==> src/rtl/instr_prefetch_buffer.sv <==
// Instruction prefetch buffer: issues sequential word fetches to instruction memory,
// tracks outstanding requests and queues returned instructions with their PCs for the IF stage.
module instr_prefetch_buffer #(
  parameter int unsigned DEPTH           = 4,
  parameter int unsigned MAX_OUTSTANDING = 2
) (
  input  logic        clk_i,
  input  logic        rst_i,
  input  logic        fetch_enable_i,
  input  logic [31:0] boot_addr_i,
  input  logic        branch_i,
  input  logic [31:0] branch_addr_i,
  input  logic        ready_i,
  output logic        valid_o,
  output logic [31:0] rdata_o,
  output logic [31:0] addr_o,
  output logic        busy_o,
  output logic        instr_req_o,
  input  logic        instr_gnt_i,
  output logic [31:0] instr_addr_o,
  input  logic        instr_rvalid_i,
  input  logic [31:0] instr_rdata_i
);

  localparam int unsigned CW = $clog2(MAX_OUTSTANDING + 1);
  localparam int unsigned NW = $clog2(DEPTH + 1);
  localparam int unsigned PW = $clog2(DEPTH);

  typedef enum logic {IDLE, RUN} state_e;

  state_e        state_q, state_d;
  logic [31:0]   fetch_addr_q, fetch_addr_d;
  logic [31:0]   rsp_addr_q, rsp_addr_d;
  logic [31:0]   tgt_q, tgt_d;
  logic [CW-1:0] outst_q, outst_d;
  logic [CW-1:0] discard_q, discard_d;
  logic          branch_pend_q, branch_pend_d;
  logic          hold_q, hold_d;
  logic [NW-1:0] cnt_q, cnt_d;
  logic [PW-1:0] wptr_q, wptr_d, rptr_q, rptr_d;
  logic [31:0]   fifo_addr_q [DEPTH];
  logic [31:0]   fifo_data_q [DEPTH];

  logic        run, req, grant, stall, rsp, drop, push, pop, redirect;
  logic [31:0] target;
  logic        unused_addr_bits;

  assign unused_addr_bits = ^{boot_addr_i[1:0], branch_addr_i[1:0]};

  assign run      = (state_q == RUN);
  assign redirect = run & branch_i;
  assign target   = {branch_addr_i[31:2], 2'b00};

  // A request left ungranted is held (hold_q) independent of enable, space or redirects.
  assign req   = hold_q
               | (run & fetch_enable_i
                  & (32'(outst_q) < MAX_OUTSTANDING)
                  & ((32'(cnt_q) + 32'(outst_q)) < DEPTH));
  assign grant = req & instr_gnt_i;
  assign stall = req & ~instr_gnt_i;
  assign rsp   = instr_rvalid_i & run;
  assign drop  = rsp & (discard_q != '0);
  assign push  = rsp & ~drop & ~redirect;
  assign pop   = (cnt_q != '0) & ready_i & ~redirect;

  always_comb begin
    state_d       = state_q;
    fetch_addr_d  = fetch_addr_q;
    rsp_addr_d    = rsp_addr_q;
    tgt_d         = tgt_q;
    branch_pend_d = branch_pend_q;
    hold_d        = stall;
    outst_d       = outst_q + CW'(grant) - CW'(rsp);
    discard_d     = discard_q;

    if (!run) begin
      if (fetch_enable_i) begin
        state_d      = RUN;
        fetch_addr_d = {boot_addr_i[31:2], 2'b00};
        rsp_addr_d   = {boot_addr_i[31:2], 2'b00};
      end
    end else begin
      if (push) rsp_addr_d = rsp_addr_q + 32'd4;
      if (grant) begin
        fetch_addr_d  = branch_pend_q ? tgt_q : fetch_addr_q + 32'd4;
        branch_pend_d = 1'b0;
      end
      discard_d = discard_q - CW'(drop) + CW'(grant & branch_pend_q);
      // A stalled request must keep its address; it is retired as stale once granted.
      if (redirect) begin
        discard_d     = outst_d;
        rsp_addr_d    = target;
        tgt_d         = target;
        branch_pend_d = stall;
        if (!stall) fetch_addr_d = target;
      end
    end
  end

  always_comb begin
    cnt_d  = cnt_q;
    wptr_d = wptr_q;
    rptr_d = rptr_q;
    if (redirect) begin
      cnt_d  = '0;
      wptr_d = '0;
      rptr_d = '0;
    end else begin
      if (push) wptr_d = wptr_q + PW'(1);
      if (pop)  rptr_d = rptr_q + PW'(1);
      cnt_d = cnt_q + NW'(push) - NW'(pop);
    end
  end

  always_ff @(posedge clk_i or posedge rst_i) begin
    if (rst_i) begin
      state_q       <= IDLE;
      fetch_addr_q  <= '0;
      rsp_addr_q    <= '0;
      tgt_q         <= '0;
      branch_pend_q <= 1'b0;
      hold_q        <= 1'b0;
      outst_q       <= '0;
      discard_q     <= '0;
      cnt_q         <= '0;
      wptr_q        <= '0;
      rptr_q        <= '0;
    end else begin
      state_q       <= state_d;
      fetch_addr_q  <= fetch_addr_d;
      rsp_addr_q    <= rsp_addr_d;
      tgt_q         <= tgt_d;
      branch_pend_q <= branch_pend_d;
      hold_q        <= hold_d;
      outst_q       <= outst_d;
      discard_q     <= discard_d;
      cnt_q         <= cnt_d;
      wptr_q        <= wptr_d;
      rptr_q        <= rptr_d;
    end
  end

  always_ff @(posedge clk_i) begin
    if (push) begin
      fifo_addr_q[wptr_q] <= rsp_addr_q;
      fifo_data_q[wptr_q] <= instr_rdata_i;
    end
  end

  assign valid_o      = (cnt_q != '0);
  assign rdata_o      = valid_o ? fifo_data_q[rptr_q] : '0;
  assign addr_o       = valid_o ? fifo_addr_q[rptr_q] : '0;
  assign busy_o       = (outst_q != '0) | (discard_q != '0);
  assign instr_req_o  = req;
  assign instr_addr_o = fetch_addr_q;

endmodule

==> config.mk <==
export PLATFORM = asap7
export DESIGN_NAME = instr_prefetch_buffer
export DESIGN_NICKNAME = d
export VERILOG_FILES = /design/src/rtl/instr_prefetch_buffer.sv
export SDC_FILE = /design/constraint.sdc
export NUM_CORES = 1
export LEC_CHECK = 0
export ABC_AREA = 1
export BUFFER_PORTS_ARGS = -buffer_cell BUFx2_ASAP7_75t_R
export CORE_ASPECT_RATIO = 1.1
export CORE_MARGIN = 1
export CORE_UTILIZATION = 57
export CORNER = TC
export CTS_CLUSTER_SIZE = 30
export DETAILED_ROUTE_END_ITERATION = 8
export GPL_TIMING_DRIVEN = 0
export PLACE_DENSITY_LB_ADDON = 0.3
export SLEW_MARGIN = 40
export SYNTH_ARGS = -nofsm -noshare
export SYNTH_HDL_FRONTEND = slang
export SYNTH_SLANG_ARGS = --single-unit
==> constraint.sdc <==
# times in ps, capacitances in fF
create_clock -name clk_i -period 450 [get_ports clk_i]
set_clock_uncertainty 15 [all_clocks]
set_input_delay 90 -clock clk_i [delete_from_list [all_inputs] [get_ports clk_i]]
set_output_delay 90 -clock clk_i [all_outputs]
set_load 2 [all_outputs]
==> results.sh, run 1 <==
export IMPL_cts_tree="done"
export IMPL_grt_overflow=0
export IMPL_start_util_pct=57.46
export IMPL_p_int_w=0.002724
export IMPL_cellLeakagePower_nw=274.4
export IMPL_cp_end_kind="output port"
export IMPL_dr_first_iter_drc_count=381
export IMPL_switching_power_w=0.001579
export IMPL_seqPwrFrac_pct=39.1
export IMPL_place_hpwl_um=5179
export IMPL_antenna_cells=0
export IMPL_synth_top_area_cell="DFFHQNx1"
export IMPL_dr_pass1_iters=4
export IMPL_fin_crit_sh_pct=98.55
export IMPL_clk_latency_ps=92
export IMPL_clock_path_buffers=3
export IMPL_clkSinkCount=354
export IMPL_finalCriticalPeriod_ps=443.5
export IMPL_syn_area_um2=282.4
export IMPL_grt_start_max_net_pins=37
export IMPL_critPathRequiredTime_ps=345
export IMPL_synth_seq_cells=354
export IMPL_gp_congestion=0.6017
export IMPL_path_depth=6
export IMPL_post_place_ws_ps=37.45
export IMPL_drive_above_1_share_pct=25.07
export IMPL_crit_chain="BUFx3 > BUFx2 > AO21x1 > AO21x1 > AOI21x1 > BUFx2"
export IMPL_finalHoldViolations=0
export IMPL_hp_class="in2async"
export IMPL_synth_area_leaders="DFFHQNx1, AO21x1, DFFASRHQNx1"
export IMPL_die_w_um=23.22
export IMPL_utilization_pct=64.52
export IMPL_ir_drop_v=0.009189
export IMPL_power_density_nw_per_um2=13570
export IMPL_syn_to_final_growth_pct=12.29
export IMPL_crit_fanout=10
export IMPL_synth_top_cell_area_share_pct=25.60
export IMPL_crit_arrival_ps=338
export IMPL_clockRootBuffer="BUFx8"
export IMPL_core_area_um2=491.5
export IMPL_grtUsageTotal_pct=13.76
export IMPL_maxCapViolCount=0
export IMPL_grt_pass1_vias=19160
export IMPL_r2r_start="run"
export IMPL_port_buffers=194
export IMPL_yosysWarningCount=1
export IMPL_post_synth_top_count_cell="AO21x1"
export IMPL_ys_flop_type="DFFHQNx1"
export IMPL_final_cells=2697
export IMPL_cp_startpoint="rptr_q[1]"
export IMPL_num_rows=86
export IMPL_start_kind="flop"
export IMPL_cp_slowest_cell="DFFASRHQNx1"
export IMPL_setup_ws_ps=6.520
export IMPL_pin_count=202
export IMPL_syn_area_per_cell_um2=0.1296
export IMPL_numCtsBuffers=20
export IMPL_via_count=21020
export IMPL_place_inst=2655
export IMPL_rsz0062_at_grt="no"
export IMPL_routed_wl_um=6864
export IMPL_path_class="reg2out"
export IMPL_async_flop_share_pct=29.94
export IMPL_grt_pass1_wl_um=10410
export IMPL_report_final_slew_viol_count=0
export IMPL_relSlewSlack_pct=58.45
export IMPL_outcome="complete, no violations"
export IMPL_reg2regPathDepth=11
export IMPL_path_clk_slew_ps=18
export IMPL_max_freq_mhz=2255
export IMPL_drt_vias_per_instance=7.794
export IMPL_dieArea_um2=588.6
export IMPL_power_frac_comb_pct=43.9
export IMPL_ys_top_cells_by_count="AO21x1, NOR2x1, DFFHQNx1"
export IMPL_wl_per_cell_um=2.545
export IMPL_syn_inst=2180
export IMPL_setup_viol=0
export IMPL_path_buf_inv=3
export IMPL_synth_distinct_cells=42
export IMPL_ant_nets=0
export IMPL_drc=0
export IMPL_htree_levels=1
export IMPL_die_h_um=25.35
export IMPL_worstMarginPinSlew_ps=133.0
export IMPL_cpPeakStageDelay_ps=68
export IMPL_switching_share_pct=36.69
export IMPL_nets=2615
export IMPL_yosysSeqAreaShare_pct=39.83
export IMPL_power_frac_clock_pct=17.0
export IMPL_cp_top_family="buffers and inverters"
per-stage QoR:
stage                     total power [W]  hold slack [ps]  instance area [um2]  TNS (ps)
after floorplan                  0.003189            39.06                287.1         0
after global placement           0.003540            41.06                306.2     -4367
after detailed placement         0.003566            41.30                307.2         0
after CTS                        0.004285            1.701                316.4    -55.68
after global routing             0.004424            1.842                317.1         0
final                            0.004303            5.851                317.1         0
sequential cells by signal (all words and copies together) (netlist names):
name           count
branch_pend_q      1
cnt_q              3
discard_q          2
fifo_addr_q      120
fifo_data_q      128
hold_q             1
instr_addr_o      32
outst_q            2
rptr_q             2
rsp_addr_q        30
run                1
tgt_q             30
wptr_q             2
cell type report:
| class | count | area [um2] |
|---|---|---|
| fillers | 2565 | 174.4 |
| tie cells | 108 | 4.724 |
| clock inverters | 4 | 0.3208 |
| clock buffers | 32 | 8.486 |
| flip-flops and latches | 354 | 112.5 |
| repair buffers | 203 | 15.56 |
| inverters | 139 | 6.357 |
| multi-input cells | 1533 | 147.6 |
| plain buffers | 152 | 16.58 |
| well taps | 172 | 5.016 |
worst reg2reg max path: stages, from the launching register on:
cell and delay, ps:
DFFASRHQNx1 61, BUFx6f 27, INVx4 20, NAND2x2 12, NOR2x2 13, NAND2x1 11
AOI21x1 60, NAND2x2 47, BUFx6f 37, OAI21x1 22, NOR2x1 15, OAI21x1 13
metal layers:
metal	track usage (%)	vias up	routed length, um
M1	-	7824	-
M2	30.58	11470	2256
M3	30.19	1565	3573
M4	3.353	166	856
M5	2.382	0	177
M6	0	0	0
M7	0	-	0
logic make-up after synthesis:
group / after synthesis / share of synthesized area (%)
AOI/OAI and AO/OA: 863 / 30.36
and+or+nand+nor: 660 / 21.31
DFF: 354 / 39.83
buffers and inverters: 291 / 7.877
xor gates and xnor gates: 9 / 0.5162
other: 2 / 0.03097
adders and majority gates: 1 / 0.07227
power groups by stage:
stage | clock network [W] | registers (W) | logic [W]
floorplan | 0 | 0.00168 | 0.00151
global placement | 0 | 0.00171 | 0.00183
detailed placement | 0 | 0.00171 | 0.00185
CTS | 0.000729 | 0.00168 | 0.00187
global route | 0.000753 | 0.00170 | 0.00197
finish | 0.000730 | 0.00168 | 0.00189
timing repair:
| item | in CTS | in global routing |
|---|---|---|
| setup buffers | 0 | 5 |
| hold endpoints to repair | 18 | 0 |
| resized for setup | 18 | 18 |
| setup endpoints to repair | 63 | 59 |
| hold buffers | 1 | 0 |
| cloned | 0 | 0 |
final timing paths:
path                            slack, ps          endpoint
worst max-delay path                    7        addr_o[20]
worst min-delay path                    6   instr_addr_o[7]
worst max register to register         78  instr_addr_o[29]
worst min register to register         41          tgt_q[5]
max in group asynchronous             308    rsp_addr_q[28]
min in group clk_i                      6  instr_addr_o[12]
cell usage in the layout, fill, tap and decap left out, types with 4 or more instances in the layout:
cell type and instances:
AND2x2 34, AND3x1 56, AND4x1 7, AO21x1 465, AO21x2 109, AOI21x1 113
AOI22x1 19, BUFx10 6, BUFx12f 5, BUFx16f 20, BUFx2 260, BUFx3 25
BUFx4f 7, BUFx6f 58, BUFx8 4, DFFASRHQNx1 106, DFFHQNx1 248, INVx1 130
INVx2 4, INVx3 4, NAND2x1 140, NAND2x2 9, NAND3x1 14, NOR2x1 366
NOR2x2 6, NOR3x1 4, OA211x2 12, OA21x2 46, OAI21x1 91, OR2x2 4
OR3x1 15, TIEHIx1 106, XOR2x2 7
Note: power is estimated with default switching activity, not from simulation.
==> run 2, diff against run 1 <==
--- a/config.mk
+++ b/config.mk
@@ -5,7 +5,6 @@
 export SDC_FILE = /design/constraint.sdc
 export NUM_CORES = 1
 export LEC_CHECK = 0
-export ABC_AREA = 1
 export BUFFER_PORTS_ARGS = -buffer_cell BUFx2_ASAP7_75t_R
 export CORE_ASPECT_RATIO = 1.1
 export CORE_MARGIN = 1
@@ -15,6 +14,7 @@
 export DETAILED_ROUTE_END_ITERATION = 8
 export GPL_TIMING_DRIVEN = 0
 export PLACE_DENSITY_LB_ADDON = 0.3
+export REMOVE_ABC_BUFFERS = 1
 export SLEW_MARGIN = 40
 export SYNTH_ARGS = -nofsm -noshare
 export SYNTH_HDL_FRONTEND = slang
==> run 2 against run 1 <==
Against the previous run: the run now ends with setup timing unresolved; cell area up 6.4%; register-to-register slack worse by 76 ps; sequential share of layout area down 2.1 points; clock power down 5.1%; synthesized cell count unchanged; total power up 12%; die area down 1.2%; final cell count up 1.6%; largest power group unchanged.
==> results.sh, run 2 <==
export IMPL_final_common_cell="NAND2x1"
export IMPL_synth_area_leaders="DFFHQNx1, DFFASRHQNx1, NAND2x1"
export IMPL_grt_overflow=0
export IMPL_place_hpwl_um=4574
export IMPL_syn_area_um2=278.7
export IMPL_clkSinkCount=354
export IMPL_clk_latency_ps=96
export IMPL_cp_startpoint="rptr_q[1]"
export IMPL_num_rows=85
export IMPL_finalCriticalPeriod_ps=476.8
export IMPL_power_frac_clock_pct=14.4
export IMPL_path_clk_slew_ps=25
export IMPL_synth_comb_area_leader="compound AO/OA/AOI/OAI gates"
export IMPL_dieArea_um2=581.4
export IMPL_crit_arrival_ps=372
export IMPL_syn_to_final_growth_pct=21.05
export IMPL_finalHoldViolations=0
export IMPL_htree_levels=1
export IMPL_drive_above_1_share_pct=39.38
export IMPL_hp_class="in2reg"
export IMPL_crit_fanout=6
export IMPL_violations="setup timing"
export IMPL_yosys_area_share_simple_pct=21.05
export IMPL_post_synth_top_count_cell="NAND2x1"
export IMPL_ys_top_cells_by_count="NAND2x1, DFFHQNx1, OA21x2"
export IMPL_yosysWarningCount=1
export IMPL_maxCapViolCount=0
export IMPL_grt_pass1_vias=19480
export IMPL_r2r_start="run"
export IMPL_synthXorXnorAreaFrac_pct=0.5756
export IMPL_die_h_um=25.19
export IMPL_r2r_slack_ps=2
export IMPL_cts_tree="done"
export IMPL_core_area_um2=482.1
export IMPL_ant_nets=0
export IMPL_outcome="finished with violations"
export IMPL_tns_ps=-470.8
export IMPL_antenna_cells=0
export IMPL_setup_ws_ps=-26.78
export IMPL_yosysSeqAreaShare_pct=40.37
export IMPL_relSlewSlack_pct=45.65
export IMPL_gp_congestion=0.5440
export IMPL_design_power_total_w=0.004808
export IMPL_clock_path_buffers=3
export IMPL_numCtsBuffers=20
export IMPL_start_util_pct=57.80
export IMPL_synth_top_area_cell="DFFHQNx1"
export IMPL_power_density_nw_per_um2=14250
export IMPL_setup_viol=29
export IMPL_grt_start_max_net_pins=37
export IMPL_path_class="reg2out"
export IMPL_p_int_w=0.003195
export IMPL_post_place_ws_ps=-202.0
export IMPL_grtUsageTotal_pct=12.99
export IMPL_dr_pass1_iters=4
export IMPL_syn_inst=2180
export IMPL_top_register="fifo_data_q"
export IMPL_cellLeakagePower_nw=329.3
export IMPL_synth_compound_area_share_pct=29.46
export IMPL_drc=0
export IMPL_pin_count=202
export IMPL_start_kind="flop"
export IMPL_dr_first_iter_drc_count=478
export IMPL_fin_area_um2=337.3
export IMPL_worstMarginPinSlew_ps=173.9
export IMPL_synth_distinct_cells=43
export IMPL_layout_common_cells="NAND2x1, DFFHQNx1, OA21x2"
export IMPL_ys_flop_type="DFFHQNx1"
export IMPL_utilization_pct=69.97
export IMPL_largest_reg_flops=128
export IMPL_min_from="branch_addr_i[7]"
export IMPL_place_area_um2=308.3
export IMPL_critPathRequiredTime_ps=345
export IMPL_synth_seq_cells=354
export IMPL_grt_pass1_wl_um=10030
export IMPL_ir_drop_v=0.008183
export IMPL_via_count=21200
export IMPL_fillers=2374
export IMPL_synth_top_cell_area_share_pct=25.95
export IMPL_fin_crit_sh_pct=106.0
export IMPL_async_flop_share_pct=29.94
export IMPL_cp_end_kind="output port"
export IMPL_clockRootBuffer="BUFx8"
export IMPL_power_frac_comb_pct=46.4
export IMPL_wl_per_cell_um=2.372
export IMPL_max_freq_mhz=2097
export IMPL_switching_power_w=0.001612
export IMPL_switching_share_pct=33.53
export IMPL_port_buffers=195
export IMPL_drt_vias_per_instance=7.736
export IMPL_routed_wl_um=6499
export IMPL_nets=2660
export IMPL_seqPwrFrac_pct=39.1
export IMPL_syn_area_per_cell_um2=0.1278
export IMPL_rsz0062_at_grt="yes"
export IMPL_report_final_slew_viol_count=0
export IMPL_yosys_area_share_adder_pct=0.07325
export IMPL_die_w_um=23.08
==> run 2: cell count changes after synthesis, sizes merged, moves of 36 or more <==
cell,delta
AO21,-343
NOR2,-252
OA21,+191
NAND2,+137
OA211,+137
OAI21,-73
INV,+65
AOI21,-63
AND2,+57
BUF,+38
OR3,+36
==> run 2: worst paths after layout <==
path | to | cells past startpoint
worst max-delay path | rdata_o[21] | 11
worst min-delay path | tgt_q[7] | 2
worst max register to register | fifo_addr_q[3][26] | 13
worst min register to register | fifo_addr_q[1][17] | 1
max in group asynchronous | tgt_q[5] | 5
min in group asynchronous | rsp_addr_q[31] | 3
==> run 2: through the flow <==
stage	hold WS, ps	instances
6_report	3.724	2740
5_1_grt	0.1270	2740
3_3_place_gp	38.21	2461
4_1_cts	0.9468	2710
3_5_place_dp	38.69	2603
2_1_floorplan	37.10	2096
==> run 2: cells by family after synthesis <==
family / count (synthesis)
other: 2
flip-flops: 354
AO/OA/AOI/OAI: 764
buffers and inverters: 394
AND/OR/NAND/NOR: 655
XOR/XNOR: 10
adder cells (fa/ha/maj): 1
==> run 2: routing by layer <==
| layer | routed length, um | global-route usage [%] | vias up |
|---|---|---|---|
| M5 | 101 | 1.663 | 0 |
| M7 | 0 | 0 | - |
| M2 | 2274 | 29.75 | 11560 |
| M4 | 748 | 2.970 | 117 |
| M6 | 0 | 0 | 0 |
| M1 | - | - | 8052 |
| M3 | 3375 | 28.41 | 1466 |
==> run 2: cell type report <==
cell class | instances | area [um2] | area share [%]
timing repair buffer | 435 | 53.68 | 15.92
timing repair inverter | 2 | 0.1750 | 0.05187
inverter | 204 | 9.244 | 2.740
clock buffer | 27 | 7.348 | 2.179
clock inverter | 9 | 1.064 | 0.3155
sequential | 354 | 112.5 | 33.35
tap | 170 | 4.957 | 1.470
tie | 108 | 4.724 | 1.400
multi-input combinational | 1431 | 143.6 | 42.58
==> run 2: what timing repair did <==
| item | CTS | global route |
|---|---|---|
| hold buffers | 1 | 1 |
| resized for setup | 134 | 97 |
| endpoints found under the setup margin | 304 | 133 |
| gates cloned | 9 | 4 |
| pin swaps | 16 | 32 |
| setup buffers | 68 | 31 |
| hold endpoints to repair | 19 | 1 |
==> run 2: critical path, stage by stage (launching register included) <==
cell	delay [ps]
DFFASRHQNx1	65
BUFx6f	25
BUFx12f	17
BUFx12f	15
BUFx12f	15
BUFx12f	16
BUFx12f	17
BUFx12f	17
NAND2x2	8
OA211x2	37
OA21x2	26
BUFx6f	17
==> run 2: power groups by stage <==
stage / Combinational [W] / Sequential (W) / Clock, W
global placement: 0.00176 / 0.00194 / 0
finish: 0.00223 / 0.00188 / 0.000693
global route: 0.00233 / 0.00190 / 0.000723
detailed placement: 0.00196 / 0.00191 / 0
CTS: 0.00211 / 0.00188 / 0.000697
floorplan: 0.00151 / 0.00190 / 0
==> run 3, diff against run 2 <==
--- a/config.mk
+++ b/config.mk
@@ -8,13 +8,12 @@
 export BUFFER_PORTS_ARGS = -buffer_cell BUFx2_ASAP7_75t_R
 export CORE_ASPECT_RATIO = 1.1
 export CORE_MARGIN = 1
-export CORE_UTILIZATION = 57
+export CORE_UTILIZATION = 60
 export CORNER = TC
 export CTS_CLUSTER_SIZE = 30
 export DETAILED_ROUTE_END_ITERATION = 8
 export GPL_TIMING_DRIVEN = 0
 export PLACE_DENSITY_LB_ADDON = 0.3
-export REMOVE_ABC_BUFFERS = 1
 export SLEW_MARGIN = 40
 export SYNTH_ARGS = -nofsm -noshare
 export SYNTH_HDL_FRONTEND = slang
==> run 3 against run 2 <==
Against the previous run: fmax is 6.7% higher; clock power decreased by 2%; core utilization is 1.9 points lower; largest cell class unchanged; register-to-register slack improved by 20 ps; setup slack gained 30 ps; the flow now finishes without violations; sequential power is 3% lower; routed wire length up 8.8%; global-route usage up 1.9 points; total power is 5.9% lower; die area shrank 4.6%.
==> results.sh, run 3 (synthesis results as in run 2) <==
export IMPL_outcome="complete, no violations"
export IMPL_grt_pass1_vias=19800
export IMPL_fin_area_um2=313.2
export IMPL_dr_first_iter_drc_count=470
export IMPL_cp_end_kind="output port"
export IMPL_routed_wl_um=7072
export IMPL_cts_tree="done"
export IMPL_clkSinkCount=354
export IMPL_crit_fanout=10
export IMPL_numCtsBuffers=20
export IMPL_setup_ws_ps=3.015
export IMPL_switching_power_w=0.001563
export IMPL_grt_overflow=0
export IMPL_setup_viol=0
export IMPL_antenna_cells=0
export IMPL_final_common_cell="BUFx2"
export IMPL_core_area_um2=459.9
export IMPL_drive_above_1_share_pct=37.38
export IMPL_path_clk_slew_ps=19
export IMPL_max_freq_mhz=2237
export IMPL_die_w_um=22.55
export IMPL_grtUsageTotal_pct=14.89
export IMPL_relSlewSlack_pct=66.71
export IMPL_dr_pass1_iters=5
export IMPL_pin_count=202
export IMPL_ant_nets=0
export IMPL_grt_start_max_net_pins=35
export IMPL_r2r_slack_ps=22
export IMPL_worstMarginPinSlew_ps=106.5
export IMPL_htree_levels=1
export IMPL_whs_ps=4.786
export IMPL_seqPwrFrac_pct=40.4
export IMPL_layout_common_cells="BUFx2, NAND2x1, DFFHQNx1"
export IMPL_dieArea_um2=554.7
export IMPL_cellLeakagePower_nw=261.1
export IMPL_finalHoldViolations=0
export IMPL_power_frac_comb_pct=44.6
export IMPL_clk_latency_ps=92
export IMPL_maxCapViolCount=0
export IMPL_start_util_pct=60.60
export IMPL_path_class="reg2out"
export IMPL_place_hpwl_um=5332
export IMPL_die_h_um=24.60
export IMPL_gp_congestion=0.6037
export IMPL_final_cells=2689
export IMPL_post_place_ws_ps=22.89
export IMPL_fin_crit_sh_pct=99.33
export IMPL_report_final_slew_viol_count=0
export IMPL_crit_arrival_ps=342
export IMPL_p_int_w=0.002963
export IMPL_r2r_start="run"
export IMPL_cp_slowest_cell="DFFASRHQNx1"
export IMPL_grt_pass1_wl_um=10640
export IMPL_largest_reg_flops=128
export IMPL_power_density_nw_per_um2=14450
export IMPL_ir_drop_v=0.008803
export IMPL_reg2regPathDepth=11
export IMPL_power_frac_clock_pct=15.0
export IMPL_drt_vias_per_instance=8.022
export IMPL_rsz0062_at_grt="yes"
export IMPL_cpPeakStageDelay_ps=67
export IMPL_start_kind="flop"
export IMPL_place_inst=2648
export IMPL_clock_path_buffers=3
export IMPL_clockRootBuffer="BUFx8"
export IMPL_num_rows=83
export IMPL_switching_share_pct=34.53
export IMPL_crit_chain="BUFx6f > BUFx3 > BUFx3 > OA211x2 > OA21x2 > BUFx2"
export IMPL_r2r_end="cnt_q[2]"
export IMPL_wl_per_cell_um=2.630
export IMPL_finalCriticalPeriod_ps=447.0
export IMPL_nets=2614
export IMPL_place_area_um2=303.2
export IMPL_syn_to_final_growth_pct=12.38
export IMPL_design_power_total_w=0.004526
export IMPL_critPathRequiredTime_ps=345
export IMPL_via_count=21570
export IMPL_port_buffers=193
export IMPL_hp_class="in2async"
export IMPL_top_register="fifo_data_q"
export IMPL_crit_top_cell="BUFx3"
export IMPL_drc=0
-- run 3: critical path, delay by kind of cell (launching register included) --
kind                   cells  cell delay [ps]
AO/OA/AOI/OAI              2               62
buffers and inverters      4              115
flip-flops                 1               67
-- run 3: worst max path at each step --
stage,start,to
after floorplan,rst_i,branch_pend_q
after global placement,rst_i,instr_addr_o[6]
after detailed placement,instr_rvalid_i,fifo_addr_q[3][9]
after CTS,rptr_q[1],addr_o[29]
after global routing,rptr_q[1],addr_o[16]
final,rptr_q[1],addr_o[23]
-- run 3: power groups by stage --
stage | combinational [W] | sequential [W] | clock (W)
finish | 0.00202 | 0.00183 | 0.000681
global route | 0.00210 | 0.00185 | 0.000704
CTS | 0.00200 | 0.00183 | 0.000679
detailed placement | 0.00197 | 0.00186 | 0
global placement | 0.00194 | 0.00185 | 0
floorplan | 0.00161 | 0.00183 | 0
-- run 3: per-layer routing --
| layer | part of all wire [%] | GRT usage (%) | routed length (um) | vias up |
|---|---|---|---|---|
| M1 | - | - | - | 7957 |
| M2 | 31 | 32.66 | 2207 | 11560 |
| M3 | 51 | 32.52 | 3641 | 1826 |
| M4 | 14 | 3.395 | 979 | 227 |
| M5 | 3.5 | 3.623 | 244 | 0 |
| M6 | 0 | 0 | 0 | 0 |
| M7 | 0 | 0 | 0 | - |
-- run 3: cell type report --
type	instances	area (um2)
well taps	166	4.841
flip-flops and latches	354	112.5
clock buffers	28	7.392
plain buffers	190	16.11
fillers	2368	146.7
multi-input cells	1430	142.5
repair buffers	202	15.54
tie cells	108	4.724
inverters	204	8.996
clock inverters	7	0.5103
-- run 3: repair_timing --
item                                    4_1_cts  5_1_grt
endpoints found under the hold margin        14        0
setup buffers                                 1        4
hold buffers                                  1        0
endpoints found under the setup margin       62       62
resized for setup                            36       18
-- run 3: through the flow --
step           TNS (ps)  util, %
6_report              0    68.10
5_1_grt          -23.41    68.10
4_1_cts        -0.01951    67.85
3_5_place_dp          0    65.94
3_3_place_gp      -4586    65.72
2_1_floorplan         0        -
